===== src/rtl/mips_pkg.sv =====
// Shared encodings for the multi-cycle MIPS control unit: states, opcodes,
// next-PC / ALU / extender selects, exception codes and instruction classes.
package mips_pkg;

    typedef enum logic [2:0] {
        ST_IDLE   = 3'd0,
        ST_FETCH  = 3'd1,
        ST_DECODE = 3'd2,
        ST_EXEC   = 3'd3,
        ST_MEM    = 3'd4,
        ST_WB     = 3'd5,
        ST_EXC    = 3'd6
    } state_t;

    localparam logic [5:0] OP_RTYPE = 6'h00;
    localparam logic [5:0] OP_ORI   = 6'h0d;
    localparam logic [5:0] OP_LUI   = 6'h0f;
    localparam logic [5:0] OP_LW    = 6'h23;
    localparam logic [5:0] OP_SW    = 6'h2b;
    localparam logic [5:0] OP_BEQ   = 6'h04;
    localparam logic [5:0] OP_J     = 6'h02;
    localparam logic [5:0] OP_COP0  = 6'h10;

    localparam logic [5:0] FN_ADDU  = 6'h21;
    localparam logic [5:0] FN_SUBU  = 6'h23;
    localparam logic [5:0] FN_ERET  = 6'h18;

    localparam logic [2:0] PCI_SEQ  = 3'b000;
    localparam logic [2:0] PCI_BR   = 3'b001;
    localparam logic [2:0] PCI_JMP  = 3'b010;
    localparam logic [2:0] PCI_EPC  = 3'b011;
    localparam logic [2:0] PCI_EXC  = 3'b100;

    localparam logic [1:0] ALU_ADD  = 2'b00;
    localparam logic [1:0] ALU_SUB  = 2'b01;
    localparam logic [1:0] ALU_OR   = 2'b10;
    localparam logic [1:0] ALU_LUI  = 2'b11;

    localparam logic [1:0] EXT_ZERO  = 2'b00;
    localparam logic [1:0] EXT_SIGN  = 2'b01;
    localparam logic [1:0] EXT_UPPER = 2'b10;

    localparam logic [4:0] EXC_INT  = 5'd0;
    localparam logic [4:0] EXC_IBE  = 5'd6;
    localparam logic [4:0] EXC_DBE  = 5'd7;
    localparam logic [4:0] EXC_RI   = 5'd10;

    typedef enum logic [3:0] {
        IC_ADDU    = 4'd0,
        IC_SUBU    = 4'd1,
        IC_ORI     = 4'd2,
        IC_LUI     = 4'd3,
        IC_LW      = 4'd4,
        IC_SW      = 4'd5,
        IC_BEQ     = 4'd6,
        IC_J       = 4'd7,
        IC_ERET    = 4'd8,
        IC_ILLEGAL = 4'd9
    } iclass_t;

    function automatic logic is_rtype(input iclass_t c);
        return (c == IC_ADDU) || (c == IC_SUBU);
    endfunction

endpackage


===== src/rtl/mc_ctrl_if.sv =====
// Bundle between mc_ctrl and the IM/DM, datapath and CP0.
// master = control unit, slave = the surrounding core.
interface mc_ctrl_if #(parameter int IRQ_LINES = 6) ();
    logic [31:0]          od;
    logic                 mem_rdy;
    logic                 zero;
    logic [IRQ_LINES-1:0] irq;
    logic [IRQ_LINES-1:0] im;
    logic                 ie;
    logic                 exl;
    logic [2:0]           state;
    logic                 mem_req;
    logic                 ir_w;
    logic                 pc_w;
    logic [2:0]           pci;
    logic [1:0]           alu_op;
    logic                 alu_b_imm;
    logic [1:0]           ext_op;
    logic                 reg_w;
    logic                 reg_dst;
    logic                 mem_to_reg;
    logic                 dm_w;
    logic                 cp0_w;
    logic                 cp0_epc;
    logic [4:0]           exc_code;
    logic [IRQ_LINES-1:0] int_pend;

    modport master (
        input  od, mem_rdy, zero, irq, im, ie, exl,
        output state, mem_req, ir_w, pc_w, pci, alu_op, alu_b_imm, ext_op,
               reg_w, reg_dst, mem_to_reg, dm_w, cp0_w, cp0_epc, exc_code, int_pend
    );

    modport slave (
        output od, mem_rdy, zero, irq, im, ie, exl,
        input  state, mem_req, ir_w, pc_w, pci, alu_op, alu_b_imm, ext_op,
               reg_w, reg_dst, mem_to_reg, dm_w, cp0_w, cp0_epc, exc_code, int_pend
    );
endinterface


===== src/rtl/mc_decode.sv =====
// Combinational instruction classifier: opcode/funct fields of the IR to
// an instruction class; anything outside the supported set is illegal.
module mc_decode
    import mips_pkg::*;
(
    input  logic [5:0] op,
    input  logic [5:0] funct,
    output iclass_t    iclass,
    output logic       legal
);

    // Opcode/funct lookup
    always_comb begin
        iclass = IC_ILLEGAL;
        case (op)
            OP_RTYPE: begin
                case (funct)
                    FN_ADDU: iclass = IC_ADDU;
                    FN_SUBU: iclass = IC_SUBU;
                    default: iclass = IC_ILLEGAL;
                endcase
            end
            OP_ORI:  iclass = IC_ORI;
            OP_LUI:  iclass = IC_LUI;
            OP_LW:   iclass = IC_LW;
            OP_SW:   iclass = IC_SW;
            OP_BEQ:  iclass = IC_BEQ;
            OP_J:    iclass = IC_J;
            OP_COP0: begin
                if (funct == FN_ERET) begin
                    iclass = IC_ERET;
                end else begin
                    iclass = IC_ILLEGAL;
                end
            end
            default: iclass = IC_ILLEGAL;
        endcase
    end

    assign legal = (iclass != IC_ILLEGAL);

endmodule


===== src/rtl/mc_ctrl.sv =====
// Multi-cycle main control FSM with memory-wait timeout and exception entry.
// Interrupt front-end is built only when MC_CTRL_IRQ_EN is defined.
module mc_ctrl
    import mips_pkg::*;
#(
    parameter int IRQ_LINES   = 6,
    parameter int MEM_TIMEOUT = 16
) (
    input  logic      clk,
    input  logic      rst_n,
    mc_ctrl_if.master bus
);

    localparam bit TMO_EN = (MEM_TIMEOUT > 0);
    localparam int CNT_W  = TMO_EN ? $clog2(MEM_TIMEOUT + 1) : 1;
    localparam logic [CNT_W-1:0] CNT_LAST = CNT_W'(TMO_EN ? MEM_TIMEOUT - 1 : 0);

    state_t           state_r, state_s;
    logic [31:0]      ir_r;
    logic [CNT_W-1:0] cnt_r;
    logic [4:0]       exc_code_r, exc_code_s;
    iclass_t          iclass_s;
    logic             legal_s;
    logic             int_take_s;
    logic             mem_phase_s;
    logic             tmo_s;
    logic             unused_ir_s;

    mc_decode u_decode (
        .op     (ir_r[31:26]),
        .funct  (ir_r[5:0]),
        .iclass (iclass_s),
        .legal  (legal_s)
    );

    // Register and immediate fields are consumed by the datapath, not here.
    assign unused_ir_s = ^ir_r[25:6];

`ifdef MC_CTRL_IRQ_EN
    logic [IRQ_LINES-1:0] int_pend_r;

    assign int_take_s = (|(bus.irq & bus.im)) & bus.ie & ~bus.exl;

    // Snapshot of the pending lines that caused the interrupt entry
    always_ff @(posedge clk or negedge rst_n) begin
        if (!rst_n) begin
            int_pend_r <= {IRQ_LINES{1'b0}};
        end else if ((state_r == ST_DECODE) && int_take_s) begin
            int_pend_r <= bus.irq & bus.im;
        end else begin
            int_pend_r <= int_pend_r;
        end
    end

    assign bus.int_pend = int_pend_r;
`else
    logic unused_irq_s;

    assign int_take_s   = 1'b0;
    assign bus.int_pend = {IRQ_LINES{1'b0}};
    assign unused_irq_s = ^{bus.irq, bus.im, bus.ie, bus.exl};
`endif

    assign mem_phase_s = (state_r == ST_FETCH) || (state_r == ST_MEM);
    // mem_rdy in the last allowed wait cycle still completes the access.
    assign tmo_s       = TMO_EN && (cnt_r == CNT_LAST) && !bus.mem_rdy;

    // Next-state and exception-cause selection
    always_comb begin
        state_s    = state_r;
        exc_code_s = exc_code_r;
        case (state_r)
            ST_IDLE: state_s = ST_FETCH;
            ST_FETCH: begin
                if (bus.mem_rdy) begin
                    state_s = ST_DECODE;
                end else if (tmo_s) begin
                    state_s    = ST_EXC;
                    exc_code_s = EXC_IBE;
                end else begin
                    state_s = ST_FETCH;
                end
            end
            ST_DECODE: begin
                if (int_take_s) begin
                    state_s    = ST_EXC;
                    exc_code_s = EXC_INT;
                end else if (!legal_s) begin
                    state_s    = ST_EXC;
                    exc_code_s = EXC_RI;
                end else begin
                    state_s = ST_EXEC;
                end
            end
            ST_EXEC: begin
                case (iclass_s)
                    IC_LW, IC_SW:          state_s = ST_MEM;
                    IC_BEQ, IC_J, IC_ERET: state_s = ST_FETCH;
                    default:               state_s = ST_WB;
                endcase
            end
            ST_MEM: begin
                if (bus.mem_rdy) begin
                    state_s = (iclass_s == IC_LW) ? ST_WB : ST_FETCH;
                end else if (tmo_s) begin
                    state_s    = ST_EXC;
                    exc_code_s = EXC_DBE;
                end else begin
                    state_s = ST_MEM;
                end
            end
            ST_WB:   state_s = ST_FETCH;
            ST_EXC:  state_s = ST_FETCH;
            default: state_s = ST_IDLE;
        endcase
    end

    // State, IR, wait counter and cause register
    always_ff @(posedge clk or negedge rst_n) begin
        if (!rst_n) begin
            state_r    <= ST_IDLE;
            ir_r       <= 32'h0000_0000;
            cnt_r      <= {CNT_W{1'b0}};
            exc_code_r <= 5'd0;
        end else begin
            state_r    <= state_s;
            exc_code_r <= exc_code_s;
            if ((state_r == ST_FETCH) && bus.mem_rdy) begin
                ir_r <= bus.od;
            end else begin
                ir_r <= ir_r;
            end
            if (mem_phase_s && !bus.mem_rdy && !tmo_s) begin
                cnt_r <= cnt_r + CNT_W'(1);
            end else begin
                cnt_r <= {CNT_W{1'b0}};
            end
        end
    end

    assign bus.state    = state_r;
    assign bus.exc_code = exc_code_r;

    // Control outputs decoded from state and IR class
    always_comb begin
        bus.mem_req    = 1'b0;
        bus.ir_w       = 1'b0;
        bus.pc_w       = 1'b0;
        bus.pci        = PCI_SEQ;
        bus.alu_op     = ALU_ADD;
        bus.alu_b_imm  = 1'b0;
        bus.ext_op     = EXT_ZERO;
        bus.reg_w      = 1'b0;
        bus.reg_dst    = 1'b0;
        bus.mem_to_reg = 1'b0;
        bus.dm_w       = 1'b0;
        bus.cp0_w      = 1'b0;
        bus.cp0_epc    = 1'b0;
        case (state_r)
            ST_FETCH: begin
                bus.mem_req = 1'b1;
                bus.ir_w    = bus.mem_rdy;
                bus.pc_w    = bus.mem_rdy;
            end
            ST_EXEC: begin
                case (iclass_s)
                    IC_SUBU: bus.alu_op = ALU_SUB;
                    IC_ORI: begin
                        bus.alu_op    = ALU_OR;
                        bus.alu_b_imm = 1'b1;
                    end
                    IC_LUI: begin
                        bus.alu_op    = ALU_LUI;
                        bus.alu_b_imm = 1'b1;
                        bus.ext_op    = EXT_UPPER;
                    end
                    IC_LW, IC_SW: begin
                        bus.alu_b_imm = 1'b1;
                        bus.ext_op    = EXT_SIGN;
                    end
                    IC_BEQ: begin
                        bus.alu_op = ALU_SUB;
                        bus.pc_w   = bus.zero;
                        bus.pci    = PCI_BR;
                    end
                    IC_J: begin
                        bus.pc_w = 1'b1;
                        bus.pci  = PCI_JMP;
                    end
                    IC_ERET: begin
                        bus.pc_w = 1'b1;
                        bus.pci  = PCI_EPC;
                    end
                    default: bus.alu_op = ALU_ADD;
                endcase
            end
            ST_MEM: begin
                bus.mem_req = 1'b1;
                bus.dm_w    = bus.mem_rdy && (iclass_s == IC_SW);
            end
            ST_WB: begin
                bus.reg_w      = 1'b1;
                bus.reg_dst    = is_rtype(iclass_s);
                bus.mem_to_reg = (iclass_s == IC_LW);
            end
            ST_EXC: begin
                bus.cp0_w   = 1'b1;
                bus.cp0_epc = 1'b1;
                bus.pc_w    = 1'b1;
                bus.pci     = PCI_EXC;
            end
            default: bus.mem_req = 1'b0;
        endcase
    end

endmodule


===== src/flat_wrapper.sv =====
// flat-port wrapper written by rule: the top's interface ports become plain ports
module mc_ctrl_flat import mips_pkg::*;
#(
    parameter int IRQ_LINES   = 6,
    parameter int MEM_TIMEOUT = 16
)
  (clk, rst_n, bus_od, bus_mem_rdy, bus_zero, bus_irq, bus_im, bus_ie, bus_exl, bus_state, bus_mem_req, bus_ir_w, bus_pc_w, bus_pci, bus_alu_op, bus_alu_b_imm, bus_ext_op, bus_reg_w, bus_reg_dst, bus_mem_to_reg, bus_dm_w, bus_cp0_w, bus_cp0_epc, bus_exc_code, bus_int_pend);
  mc_ctrl_if #(.IRQ_LINES(IRQ_LINES)) bus_i ();
  input  logic clk;
  input  logic rst_n;
  input wire logic [$bits(bus_i.od)-1:0] bus_od;
  input wire logic [$bits(bus_i.mem_rdy)-1:0] bus_mem_rdy;
  input wire logic [$bits(bus_i.zero)-1:0] bus_zero;
  input wire logic [$bits(bus_i.irq)-1:0] bus_irq;
  input wire logic [$bits(bus_i.im)-1:0] bus_im;
  input wire logic [$bits(bus_i.ie)-1:0] bus_ie;
  input wire logic [$bits(bus_i.exl)-1:0] bus_exl;
  output wire logic [$bits(bus_i.state)-1:0] bus_state;
  output wire logic [$bits(bus_i.mem_req)-1:0] bus_mem_req;
  output wire logic [$bits(bus_i.ir_w)-1:0] bus_ir_w;
  output wire logic [$bits(bus_i.pc_w)-1:0] bus_pc_w;
  output wire logic [$bits(bus_i.pci)-1:0] bus_pci;
  output wire logic [$bits(bus_i.alu_op)-1:0] bus_alu_op;
  output wire logic [$bits(bus_i.alu_b_imm)-1:0] bus_alu_b_imm;
  output wire logic [$bits(bus_i.ext_op)-1:0] bus_ext_op;
  output wire logic [$bits(bus_i.reg_w)-1:0] bus_reg_w;
  output wire logic [$bits(bus_i.reg_dst)-1:0] bus_reg_dst;
  output wire logic [$bits(bus_i.mem_to_reg)-1:0] bus_mem_to_reg;
  output wire logic [$bits(bus_i.dm_w)-1:0] bus_dm_w;
  output wire logic [$bits(bus_i.cp0_w)-1:0] bus_cp0_w;
  output wire logic [$bits(bus_i.cp0_epc)-1:0] bus_cp0_epc;
  output wire logic [$bits(bus_i.exc_code)-1:0] bus_exc_code;
  output wire logic [$bits(bus_i.int_pend)-1:0] bus_int_pend;
  assign bus_i.od = bus_od;
  assign bus_i.mem_rdy = bus_mem_rdy;
  assign bus_i.zero = bus_zero;
  assign bus_i.irq = bus_irq;
  assign bus_i.im = bus_im;
  assign bus_i.ie = bus_ie;
  assign bus_i.exl = bus_exl;
  assign bus_state = bus_i.state;
  assign bus_mem_req = bus_i.mem_req;
  assign bus_ir_w = bus_i.ir_w;
  assign bus_pc_w = bus_i.pc_w;
  assign bus_pci = bus_i.pci;
  assign bus_alu_op = bus_i.alu_op;
  assign bus_alu_b_imm = bus_i.alu_b_imm;
  assign bus_ext_op = bus_i.ext_op;
  assign bus_reg_w = bus_i.reg_w;
  assign bus_reg_dst = bus_i.reg_dst;
  assign bus_mem_to_reg = bus_i.mem_to_reg;
  assign bus_dm_w = bus_i.dm_w;
  assign bus_cp0_w = bus_i.cp0_w;
  assign bus_cp0_epc = bus_i.cp0_epc;
  assign bus_exc_code = bus_i.exc_code;
  assign bus_int_pend = bus_i.int_pend;
  mc_ctrl #(.IRQ_LINES(IRQ_LINES), .MEM_TIMEOUT(MEM_TIMEOUT)) u_core (.clk(clk), .rst_n(rst_n), .bus(bus_i));
endmodule

===== config.mk =====
export PLATFORM = asap7
export DESIGN_NAME = mc_ctrl_flat
export DESIGN_NICKNAME = d
export VERILOG_FILES = /design/src/rtl/mips_pkg.sv /design/src/rtl/mc_ctrl_if.sv /design/src/rtl/mc_decode.sv /design/src/rtl/mc_ctrl.sv /design/src/flat_wrapper.sv
export SDC_FILE = /design/constraint.sdc
export NUM_CORES = 1
export LEC_CHECK = 0
export BUFFER_PORTS_ARGS = -buffer_cell BUFx4_ASAP7_75t_R
export CAP_MARGIN = 25
export CORE_ASPECT_RATIO = 1.75
export CORE_MARGIN = 3
export CORE_UTILIZATION = 30
export CORNER = TC
export CTS_CLUSTER_DIAMETER = 50
export DETAILED_ROUTE_END_ITERATION = 10
export GPL_ROUTABILITY_DRIVEN = 0
export GPL_TIMING_DRIVEN = 0
export PLACE_DENSITY = 0.65
export SYNTH_ARGS = -nofsm -noshare
export SYNTH_HDL_FRONTEND = slang
export SYNTH_SLANG_ARGS = --single-unit

===== constraint.sdc =====
# times in ps, capacitances in fF
create_clock -name clk -period 365 [get_ports clk]
set_input_delay 109.5 -clock clk [delete_from_list [all_inputs] [get_ports clk]]
set_output_delay 109.5 -clock clk [all_outputs]
set_load 1 [all_outputs]

==> results.txt, run 1 <==
Result of the run -> finished, violations left
Violated checks -> setup timing
CTS H-Tree Depth -> 1
Worst-Skew Late Latency -> 54 ps
Flip-flop and latch count after synthesis -> 24
Clock Pin Slew Worst Setup and Hold Paths -> 26 ps
Largest stage delay, worst path -> 63 ps
Arrival time of the worst setup path -> 342 ps
Max-slew violation count -> 0
Total global-route track usage -> 0.03422
Flop2flop setup slack -> 61 ps
CP most frequent cell -> BUFx6f
Power density of the placed cells -> 15,440 nW/um^2
Post-Syn Area per Cell -> 0.1281 um^2
Destination of the worst hold path -> u_core.bus.exc_code[3]
Final Cycle Share -> 1.236
Routed length on M4 -> 61 um
Number of clock buffers inserted by TritonCTS -> 3
Port Buffers -> 38
Site row count -> 42
Yosys warnings -> 1
Critical path endpoint category -> output pin
# nets final -> 336
Diode insertion count for antenna repair -> 0
Max-Slew Margin vs Limit -> 0.8087
Critical-path top delay cell -> DFFASRHQNx1
Fmax -> 2216 MHz
MaxCap Viol Count -> 0
M3 routed wirelength -> 358 um
Number of stages on the worst hold path -> 1
P&R area growth vs syn -> 54.35%
Final cell count without fillers -> 369
Vias in the first global route -> 1,963
Layout Skew -> 3.213 ps
Cell types with the highest counts after synthesis -> 24 x DFFASRHQNx1, 23 x AO21x1, 20 x AND3x1
Critical path fanouts, max -> 8
Total routed wirelength -> 651 um
Detail Route Antenna Nets -> 0
DRC violation count after routing -> 0
Setup CP Type -> reg2out
Fraction of post-synthesis cell area in the top cell type by area -> 0.3902
Placed cell count -> 333
Critical register-to-register path startpoint -> u_core.ir_r[31]
Largest net degree at the start of global routing -> 25
Clock tree from TritonCTS -> done
Leakage component of the power -> 32.54 nW
Total grt overflow -> 0
Final Hold Violating Endpoints -> 0
Sum Neg Setup Slack -> -576.9 ps
Setup slack of the critical path after layout -> -86.19 ps
Ratio of cells with drive above 1 in the final layout -> 0.4596
Die Wd -> 12.66 um
Sequential fraction of design power -> 0.248
Cells along the critical path -> BUFx6f, AND4x1, AND2x2, AOI211x1, BUFx3, NOR2x1, AND5x1, OA21x2, BUFx6f
Switching part of the total -> 0.3867
Number of fill cells -> 418
DR vias/cell -> 5.363
Die boundary height -> 17.66 um
Io pins -> 81
Required arrival time at the worst endpoint -> 256 ps
Clock network power share -> 0.087
Total routed wire length on the M2 layer -> 184 um
Switching component of the power -> 0.2149 mW
Class of the most critical hold timing path -> reg2reg
Shortest clock period the worst path allows after layout -> 451.2 ps
Worst-case vdd ir drop -> 3393 uV
Starting density of the core -> 0.3121
Unrepaired setup endpoints after global routing -> true
Number of hold buffers added after cts -> 0
Primary FF master, synth -> DFFASRHQNx1
Internal Power -> 0.3407 mW
Actual slew at the worst max-slew pin -> 61.23 ps
Estimated wirelength of the detail-placed design -> 500.7 um
Most common cell in the netlist -> DFFASRHQNx1
CP startpoint kind -> flip-flop
Sink Count -> 24
Clock Path Buffers -> 2
Wire length of the first global-routing pass -> 980 um
CORE AREA -> 74.71 um^2
Sequential cell area fraction in the yosys report -> 0.3902
Via count -> 1,979
End of the worst register-to-register path -> u_core.bus.state[0]
Hold Crit Start -> u_core.bus.exc_code[3]
Area leader, netlist -> DFFASRHQNx1
Routed wire length per instance -> 1.764 um
Dominant cells by area after synthesis -> DFFASRHQNx1 39%, AO21x1 8.6%, AND3x1 7.5%, NOR2x1 4.1%, BUFx2 3.8%
First drt pass iteration count -> 2
Share of synthesized flip-flops with an asynchronous set or reset -> 1.000
Instance count of the mapped netlist -> 182
Area of the mapped netlist -> 23.31 um^2
Iteration-0 DRC Markers -> 32
Root buf cell -> BUFx4
Cell depth of the worst flop-to-flop path -> 8
Combinational Power Share -> 0.665
Number of different library cells in the post-synthesis netlist -> 31
Die area -> 223.6 um^2
Final setup violation count -> 12
## area by class of cell
class	instances	area, um^2	area share
multi-input cells	120	12.70	0.3529
flip-flops and latches	24	9.098	0.2528
repair buffers	71	7.465	0.2075
well taps	84	2.449	0.06807
plain buffers	15	1.458	0.04052
tie cells	31	1.356	0.03768
inverters	20	0.9769	0.02715
clock buffers	4	0.4811	0.01337
## registers in the layout (all words and copies together), names as in the netlist
name	flops
u_core.bus.exc_code	4
u_core.cnt_r	5
u_core.ir_r	12
u_core.bus.state	3
## placed cells by master (no fill, tap or decap), types with 2 or more instances in the layout
cell         netlist  final
BUFx4              0     33
BUFx3              1     27
DFFASRHQNx1       24     24
TIEHIx1            1     24
AO21x1            23     23
AND3x1            20     17
BUFx6f             2     14
INVx1             18     13
BUFx2             12     10
NOR2x1            11     10
NAND2x1           10      9
INVx2              2      7
OA21x2             7      7
OR3x1              7      7
TIELOx1            1      7
AND2x2             8      6
OR4x1              4      4
AND4x1             4      4
OR2x2              5      4
BUFx4f             1      4
AND3x2             0      3
AND5x2             1      3
AND5x1             5      3
OA211x2            3      3
AND2x4             0      2
AOI211x1           2      2
OAI21x1            2      2
## critical path, delay by kind of cell, from the launching register on
kind	cells	cell delay, ps
and+or+nand+nor	4	113
buffers and inverters	3	70
AOI/OAI and AO/OA	2	40
DFF	1	63
## metrics by stage
stage | util | power, mW | hold WS (ps) | setup WS, ps | cell area [um^2]
2_1_floorplan | - | 0.3434 | 55.47 | -10.15 | 24.73
4_1_cts | 0.4686 | 0.5289 | 57.11 | -90.76 | 35.01
5_1_grt | 0.4817 | 0.5769 | 57.23 | -96.63 | 35.98
3_5_place_dp | 0.4157 | 0.4012 | 58.04 | -52.28 | 31.06
6_report | 0.4817 | 0.5556 | 56.38 | -86.19 | 35.98
3_3_place_gp | 0.4157 | 0.3990 | 57.67 | -52.92 | 31.06
## timing repair
action | in CTS | in global routing
pin swaps | 13 | 10
setup buffers | 26 | 7
resized for setup | 30 | 8
endpoints found under the setup margin | 15 | 15
## power by group through the flow
stage          sequential (mW)  combinational (mW)  clock [mW]
6_report                 0.138               0.370      0.0482
5_1_grt                  0.140               0.386      0.0512
4_1_cts                  0.138               0.342      0.0493
3_5_place_dp             0.145               0.256           0
3_3_place_gp             0.145               0.255           0
2_1_floorplan            0.141               0.203           0
## worst max-delay path by stage
stage                          from  depth (start not counted)            end  slack, ps
finish              u_core.ir_r[28]                          9  bus_alu_op[0]        -86
global route        u_core.ir_r[29]                          9  bus_alu_op[0]        -97
CTS                 u_core.ir_r[31]                          8  bus_alu_op[0]        -91
detailed placement  u_core.ir_r[31]                          7  bus_alu_op[0]        -52
global placement    u_core.ir_r[29]                          8  bus_alu_op[0]        -53
floorplan           u_core.ir_r[31]                          6  bus_alu_op[0]        -10
## cells by family after synthesis
family / Yosys count / synth area share
AO/OA/AOI/OAI: 42 / 0.1864
XOR/XNOR: 1 / 0.006879
buffers and inverters: 36 / 0.09756
flip-flops: 24 / 0.3902
other: 2 / 0.003752
AND/OR/NAND/NOR: 77 / 0.3152
## per-layer routing
layer,vias to the layer above,GRT usage,part of all wire
M4,38,0.01769,0.094
M2,1045,0.05084,0.28
M3,98,0.08193,0.55
M7,-,0,0
M5,0,0.01465,0.072
M6,0,0,0
M1,798,-,-
Power figures use the tool's default switching activity.
==> run 2, diff against run 1 <==
Settings changed: GPL_ROUTABILITY_DRIVEN 0 to unset, PLACE_DENSITY 0.65 to 0.63.
Clock period 365 ps to 550 ps, I/O delays scaled along.
==> results.txt, run 2 (synthesis gave the netlist of run 1 again) <==
Number of fill cells -> 429 (+2.6%)
Combinational Power Share -> 0.582 (-0.083)
CP startpoint kind -> flip-flop
Switching part of the total -> 0.4115 (+0.02476)
Standard cell area after detailed placement -> 30.91 um^2 (-0.47%)
Setup CP Type -> reg2out
Detail Route Antenna Nets -> 0 (unchanged)
Sequential fraction of design power -> 0.312 (+0.064)
Critical path endpoint category -> output pin
Final Hold Violating Endpoints -> 0 (unchanged)
Arrival time of the worst setup path -> 370 ps (+28 ps)
Total routed wirelength -> 585 um (-10%)
Cell depth of the worst flop-to-flop path -> 6 (-2)
Layout Skew -> 2.968 ps (-0.2449 ps)
Die area -> 223.6 um^2 (unchanged)
Flip-flop count of the largest register, all copies and words added -> 12 (unchanged)
Sum Neg Setup Slack -> 0 ps (+576.9 ps)
Starting density of the core -> 0.3121 (unchanged)
Estimated wirelength of the detail-placed design -> 498.9 um (-0.36%)
Number of clock buffers inserted by TritonCTS -> 3 (unchanged)
Fmax -> 1869 MHz
Clock Pin Slew Worst Setup and Hold Paths -> 26 ps (about the same)
Clock tree from TritonCTS -> done
Max-slew violation count -> 0 (unchanged)
Max-Slew Margin vs Limit -> 0.7638 (-0.04482)
Internal Power -> 0.1762 mW (-48%)
Critical path fanouts, max -> 7 (-1)
Unrepaired setup endpoints after global routing -> false
Worst-Skew Late Latency -> 54 ps (about the same)
MaxCap Viol Count -> 0 (unchanged)
P&R area growth vs syn -> 36.65%
Switching component of the power -> 0.1232 mW (-43%)
Total power consumption of the routed design -> 0.2994 mW (-46%)
Shortest clock period the worst path allows after layout -> 534.9 ps
Most frequent standard cell in the layout excluding fill and tap cells -> BUFx4
Wire length of the first global-routing pass -> 891 um (-9.1%)
Required arrival time at the worst endpoint -> 385 ps (+130 ps)
Diode insertion count for antenna repair -> 0 (unchanged)
Site row count -> 42 (unchanged)
Post-route core utilization -> 0.4264 (-0.05523)
Ratio of cells with drive above 1 in the final layout -> 0.3594 (-0.1003)
Sink Count -> 24 (unchanged)
Vias in the first global route -> 1,807 (-7.9%)
Clock Path Buffers -> 2 (unchanged)
Actual slew at the worst max-slew pin -> 75.57 ps (+14.34 ps)
Minimum hold slack -> 56.88 ps (+0.5057 ps)
Result of the run -> complete, no violations
DRC violation count after routing -> 0 (unchanged)
Register ranked first by flip-flop count -> u_core.ir_r
Worst-case vdd ir drop -> 1676 uV (-51%)
Root buf cell -> BUFx4
Die Wd -> 12.66 um (unchanged)
Iteration-0 DRC Markers -> 33 (+3.1%)
Total grt overflow -> 0 (unchanged)
# nets final -> 307 (-8.6%)
Power density of the placed cells -> 9399 nW/um^2 (-39%)
Routed wire length per instance -> 1.721 um (-2.5%)
RePlAce Congestion -> 0.4890
Layout Cell Area excl Fill -> 31.86 um^2 (-11%)
Io pins -> 81 (unchanged)
Number of stages on the worst hold path -> 1 (unchanged)
Class of the most critical hold timing path -> reg2reg
CTS H-Tree Depth -> 1 (unchanged)
Clock network power share -> 0.106 (+0.019)
Leakage component of the power -> 25.54 nW (-21%)
Total global-route track usage -> 0.03154 (-0.002678)
First drt pass iteration count -> 3 (+1)
Number of hold buffers added after cts -> 0 (unchanged)
CORE AREA -> 74.71 um^2 (unchanged)
Largest net degree at the start of global routing -> 25 (unchanged)
Via count -> 1,854 (-6.3%)
Final setup violation count -> 0 (-12)
Die boundary height -> 17.66 um (unchanged)
DR vias/cell -> 5.453 (+1.7%)
Port Buffers -> 38 (unchanged)
Most frequent cells in the layout -> 41 x BUFx4, 24 x DFFASRHQNx1, 24 x TIEHIx1
Final Cycle Share -> 0.9726
run 2: changes by cell type in the layout (fill, tap and decap cells not counted), sizes merged:
| cell | change |
|---|---|
| BUF | -29 |
run 2: what timing repair did:
action                                  in CTS  in global routing
endpoints found under the setup margin       1                  2
gates resized for setup                      1                  2
pin swaps                                    0                  1
setup buffers                                0                  3
run 2: layout make-up:
type,count,area [um^2],share of cell area
Multi-Input combinational cell,120,12.04,0.3780
Buffer,16,1.371,0.04302
Inverter,20,0.9185,0.02883
Clock buffer,4,0.4811,0.01510
Sequential cell,24,9.098,0.2856
Tap cell,84,2.449,0.07689
Tie cell,31,1.356,0.04256
Timing Repair Buffer,41,4.141,0.1300
run 2: critical path, stage by stage (launching register included):
cell	delay (ps)
DFFASRHQNx1	77
INVx1	26
AND5x2	50
AOI211x1	32
OR3x1	50
AND5x1	30
OA21x2	23
BUFx4	26
run 2: worst paths after layout:
check                                       startpoint                     end  slack (ps)
worst max-delay path                   u_core.ir_r[31]           bus_alu_op[0]          15
min in group asynchronous                        rst_n          u_core.ir_r[0]         114
worst max register to register         u_core.ir_r[31]     u_core.bus.state[2]         239
worst min-delay path            u_core.bus.exc_code[3]  u_core.bus.exc_code[3]          57
max in group asynchronous                        rst_n         u_core.ir_r[29]         414
worst min register to register  u_core.bus.exc_code[3]  u_core.bus.exc_code[3]          57
run 2: power by group through the flow:
stage / registers (mW) / logic [mW] / clock network, mW
global placement: 0.0950 / 0.167 / 0
floorplan: 0.0924 / 0.133 / 0
finish: 0.0933 / 0.174 / 0.0319
detailed placement: 0.0953 / 0.168 / 0
CTS: 0.0940 / 0.169 / 0.0328
global route: 0.0947 / 0.185 / 0.0337
run 2: routing by layer:
metal | vias to the layer above | track usage | wire length, um | part of all wire
M2 | 993 | 0.05009 | 169 | 0.29
M3 | 90 | 0.07155 | 318 | 0.54
M5 | 0 | 0.01465 | 40 | 0.068
M1 | 740 | - | - | -
M7 | - | 0 | 0 | 0
M6 | 0 | 0 | 0 | 0
M4 | 31 | 0.01664 | 57 | 0.097
run 2: through the flow:
step	std cells	setup slack (ps)
floorplan	211	68.52
finish	340	15.09
global route	340	0.4910
detailed placement	333	20.86
CTS	337	5.423
global placement	333	22.53
==> run 3, diff against run 2 <==
Settings changed: RECOVER_POWER set to 25.
==> results.txt, run 3 (synthesis gave the netlist of run 1 again) <==
Result of the run -> complete, no violations
Root buf cell -> BUFx4
Site row count -> 42 (unchanged)
Cells along the critical path -> INVx1, AND5x2, AOI211x1, OR3x1, AND5x1, OA21x2, BUFx4
Most frequent standard cell in the layout excluding fill and tap cells -> BUFx4
Max-slew violation count -> 0 (unchanged)
Arrival time of the worst setup path -> 370 ps (about the same)
Clock Pin Slew Worst Setup and Hold Paths -> 26 ps (about the same)
Critical path fanouts, max -> 7 (unchanged)
Setup CP Type -> reg2out
Final Cycle Share -> 0.9726 (unchanged)
Total routed wire length on the M2 layer -> 169 um (unchanged)
Estimated wirelength of the detail-placed design -> 498.9 um (unchanged)
Diode insertion count for antenna repair -> 0 (unchanged)
Hold Crit Start -> u_core.bus.exc_code[3]
Wire length of the first global-routing pass -> 891 um (unchanged)
Multi-input combinational cell area -> 12.04 um^2 (unchanged)
DRC violation count after routing -> 0 (unchanged)
Actual slew at the worst max-slew pin -> 109.1 ps (+33.57 ps)
Worst-Skew Late Latency -> 54 ps (about the same)
Critical-path top delay cell -> DFFASRHQNx1
Class of the most critical hold timing path -> reg2reg
Sequential cell area -> 9.098 um^2 (unchanged)
Total global-route track usage -> 0.03154 (unchanged)
Clock tree from TritonCTS -> done
Power density of the placed cells -> 9405 nW/um^2 (about the same)
Detail Route Antenna Nets -> 0 (unchanged)
Total grt overflow -> 0 (unchanged)
Most frequent cells in the layout -> 40 x BUFx4, 24 x DFFASRHQNx1, 24 x TIEHIx1
Vias in the first global route -> 1,807 (unchanged)
Via count -> 1,854 (unchanged)
Final Hold Violating Endpoints -> 0 (unchanged)
Final cell count without fillers -> 340 (unchanged)
Worst-case vdd ir drop -> 1676 uV (about the same)
Unrepaired setup endpoints after global routing -> false
Placed cell count -> 333 (unchanged)
# nets final -> 307 (unchanged)
Die boundary height -> 17.66 um (unchanged)
Number of fill cells -> 430 (+0.23%)
Buf+Inv Stages, Crit Path -> 2 (unchanged)
Largest stage delay, worst path -> 77 ps (about the same)
DR vias/cell -> 5.453 (unchanged)
RePlAce Congestion -> 0.4890 (unchanged)
First drt pass iteration count -> 3 (unchanged)
Number of clock buffers inserted by TritonCTS -> 3 (unchanged)
MaxCap Viol Count -> 0 (unchanged)
CP startpoint kind -> flip-flop
Die area -> 223.6 um^2 (unchanged)
Routed wire length per instance -> 1.721 um (unchanged)
Total routed wirelength -> 585 um (unchanged)
Critical path endpoint category -> output pin
Largest net degree at the start of global routing -> 25 (unchanged)
Register ranked first by flip-flop count -> u_core.ir_r
Ratio of cells with drive above 1 in the final layout -> 0.3594 (unchanged)
Number of hold buffers added after cts -> 0 (unchanged)
Leakage component of the power -> 25.49 nW (-0.20%)
M3 routed wirelength -> 318 um (unchanged)
Io pins -> 81 (unchanged)
Max-Slew Margin vs Limit -> 0.6589 (-0.1049)
Sum Neg Setup Slack -> 0 ps (unchanged)
Flip-flop count of the largest register, all copies and words added -> 12 (unchanged)
Final setup violation count -> 0 (unchanged)
Destination of the worst hold path -> u_core.bus.exc_code[3]
Critical path launch point -> u_core.ir_r[31]
Kind of cell with the highest combined delay on the critical path -> simple AND/OR/NAND/NOR gates
End of the worst register-to-register path -> u_core.bus.state[2]
Critical register-to-register path startpoint -> u_core.ir_r[31]
Die Wd -> 12.66 um (unchanged)
Starting density of the core -> 0.3121 (unchanged)
Fmax -> 1869 MHz (unchanged)
CTS H-Tree Depth -> 1 (unchanged)
Cell depth of the worst flop-to-flop path -> 6 (unchanged)
Layout Skew -> 2.968 ps (unchanged)
Number of stages on the worst hold path -> 1 (unchanged)
Sink Count -> 24 (unchanged)
Iteration-0 DRC Markers -> 33 (unchanged)
Required arrival time at the worst endpoint -> 385 ps (about the same)
Port Buffers -> 38 (unchanged)
CORE AREA -> 74.71 um^2 (unchanged)
Clock Path Buffers -> 2 (unchanged)
Top Layer Used -> M5
Flop2flop setup slack -> 239 ps (about the same)
P&R area growth vs syn -> 36.53% (about the same)
Routed length on M4 -> 57 um (unchanged)
Shortest clock period the worst path allows after layout -> 534.9 ps (unchanged)
## run 3: cell type report
cell class	instances	area share
timing repair buffer	41	0.1292
sequential	24	0.2858
multi-input combinational	120	0.3784
tie	31	0.04260
buffer	16	0.04306
clock buffer	4	0.01512
inverter	20	0.02886
tap	84	0.07696
## run 3: worst reg2reg max path: stages, from the launching register on
cell and delay, ps:
DFFASRHQNx1 77, INVx1 26, AND5x2 50, AOI211x1 32, OR3x1 51, OA211x2 42, OR3x1 29
## run 3: metrics by stage
stage | hold WS [ps] | utilization | total power [mW] | instance area (um^2) | setup WS, ps
after floorplan | 55.47 | - | 0.2250 | 24.58 | 68.52
after global placement | 57.58 | 0.4137 | 0.2618 | 30.91 | 22.53
after detailed placement | 57.30 | 0.4137 | 0.2635 | 30.91 | 20.86
after CTS | 56.91 | 0.4204 | 0.2955 | 31.41 | 5.423
after global routing | 59.35 | 0.4260 | 0.3131 | 31.83 | 0.4910
final | 56.88 | 0.4260 | 0.2994 | 31.83 | 15.09
## run 3: per-layer routing
metal,up-vias,track usage
M7,-,0
M6,0,0
M5,0,0.01465
M4,31,0.01664
M3,90,0.07155
M2,993,0.05009
M1,740,-
## run 3: timing repair
action,4_1_cts,5_1_grt
setup buffers,0,3
resized for setup,1,2
pin swaps,0,1
endpoints found under the setup margin,1,2
## run 3: worst max path at each step
stage,endpoint,cells past startpoint
final,bus_alu_op[0],7
after global routing,bus_alu_op[0],7
after CTS,bus_alu_op[0],7
after detailed placement,bus_pc_w,6
after global placement,bus_pc_w,6
after floorplan,bus_pc_w,5
## run 3: report_power, final
group          switching (mW)  internal, mW  leakage, nW
Clock                  0.0159        0.0160        0.597
Sequential             0.0216        0.0717         4.01
Combinational          0.0857        0.0884         20.9
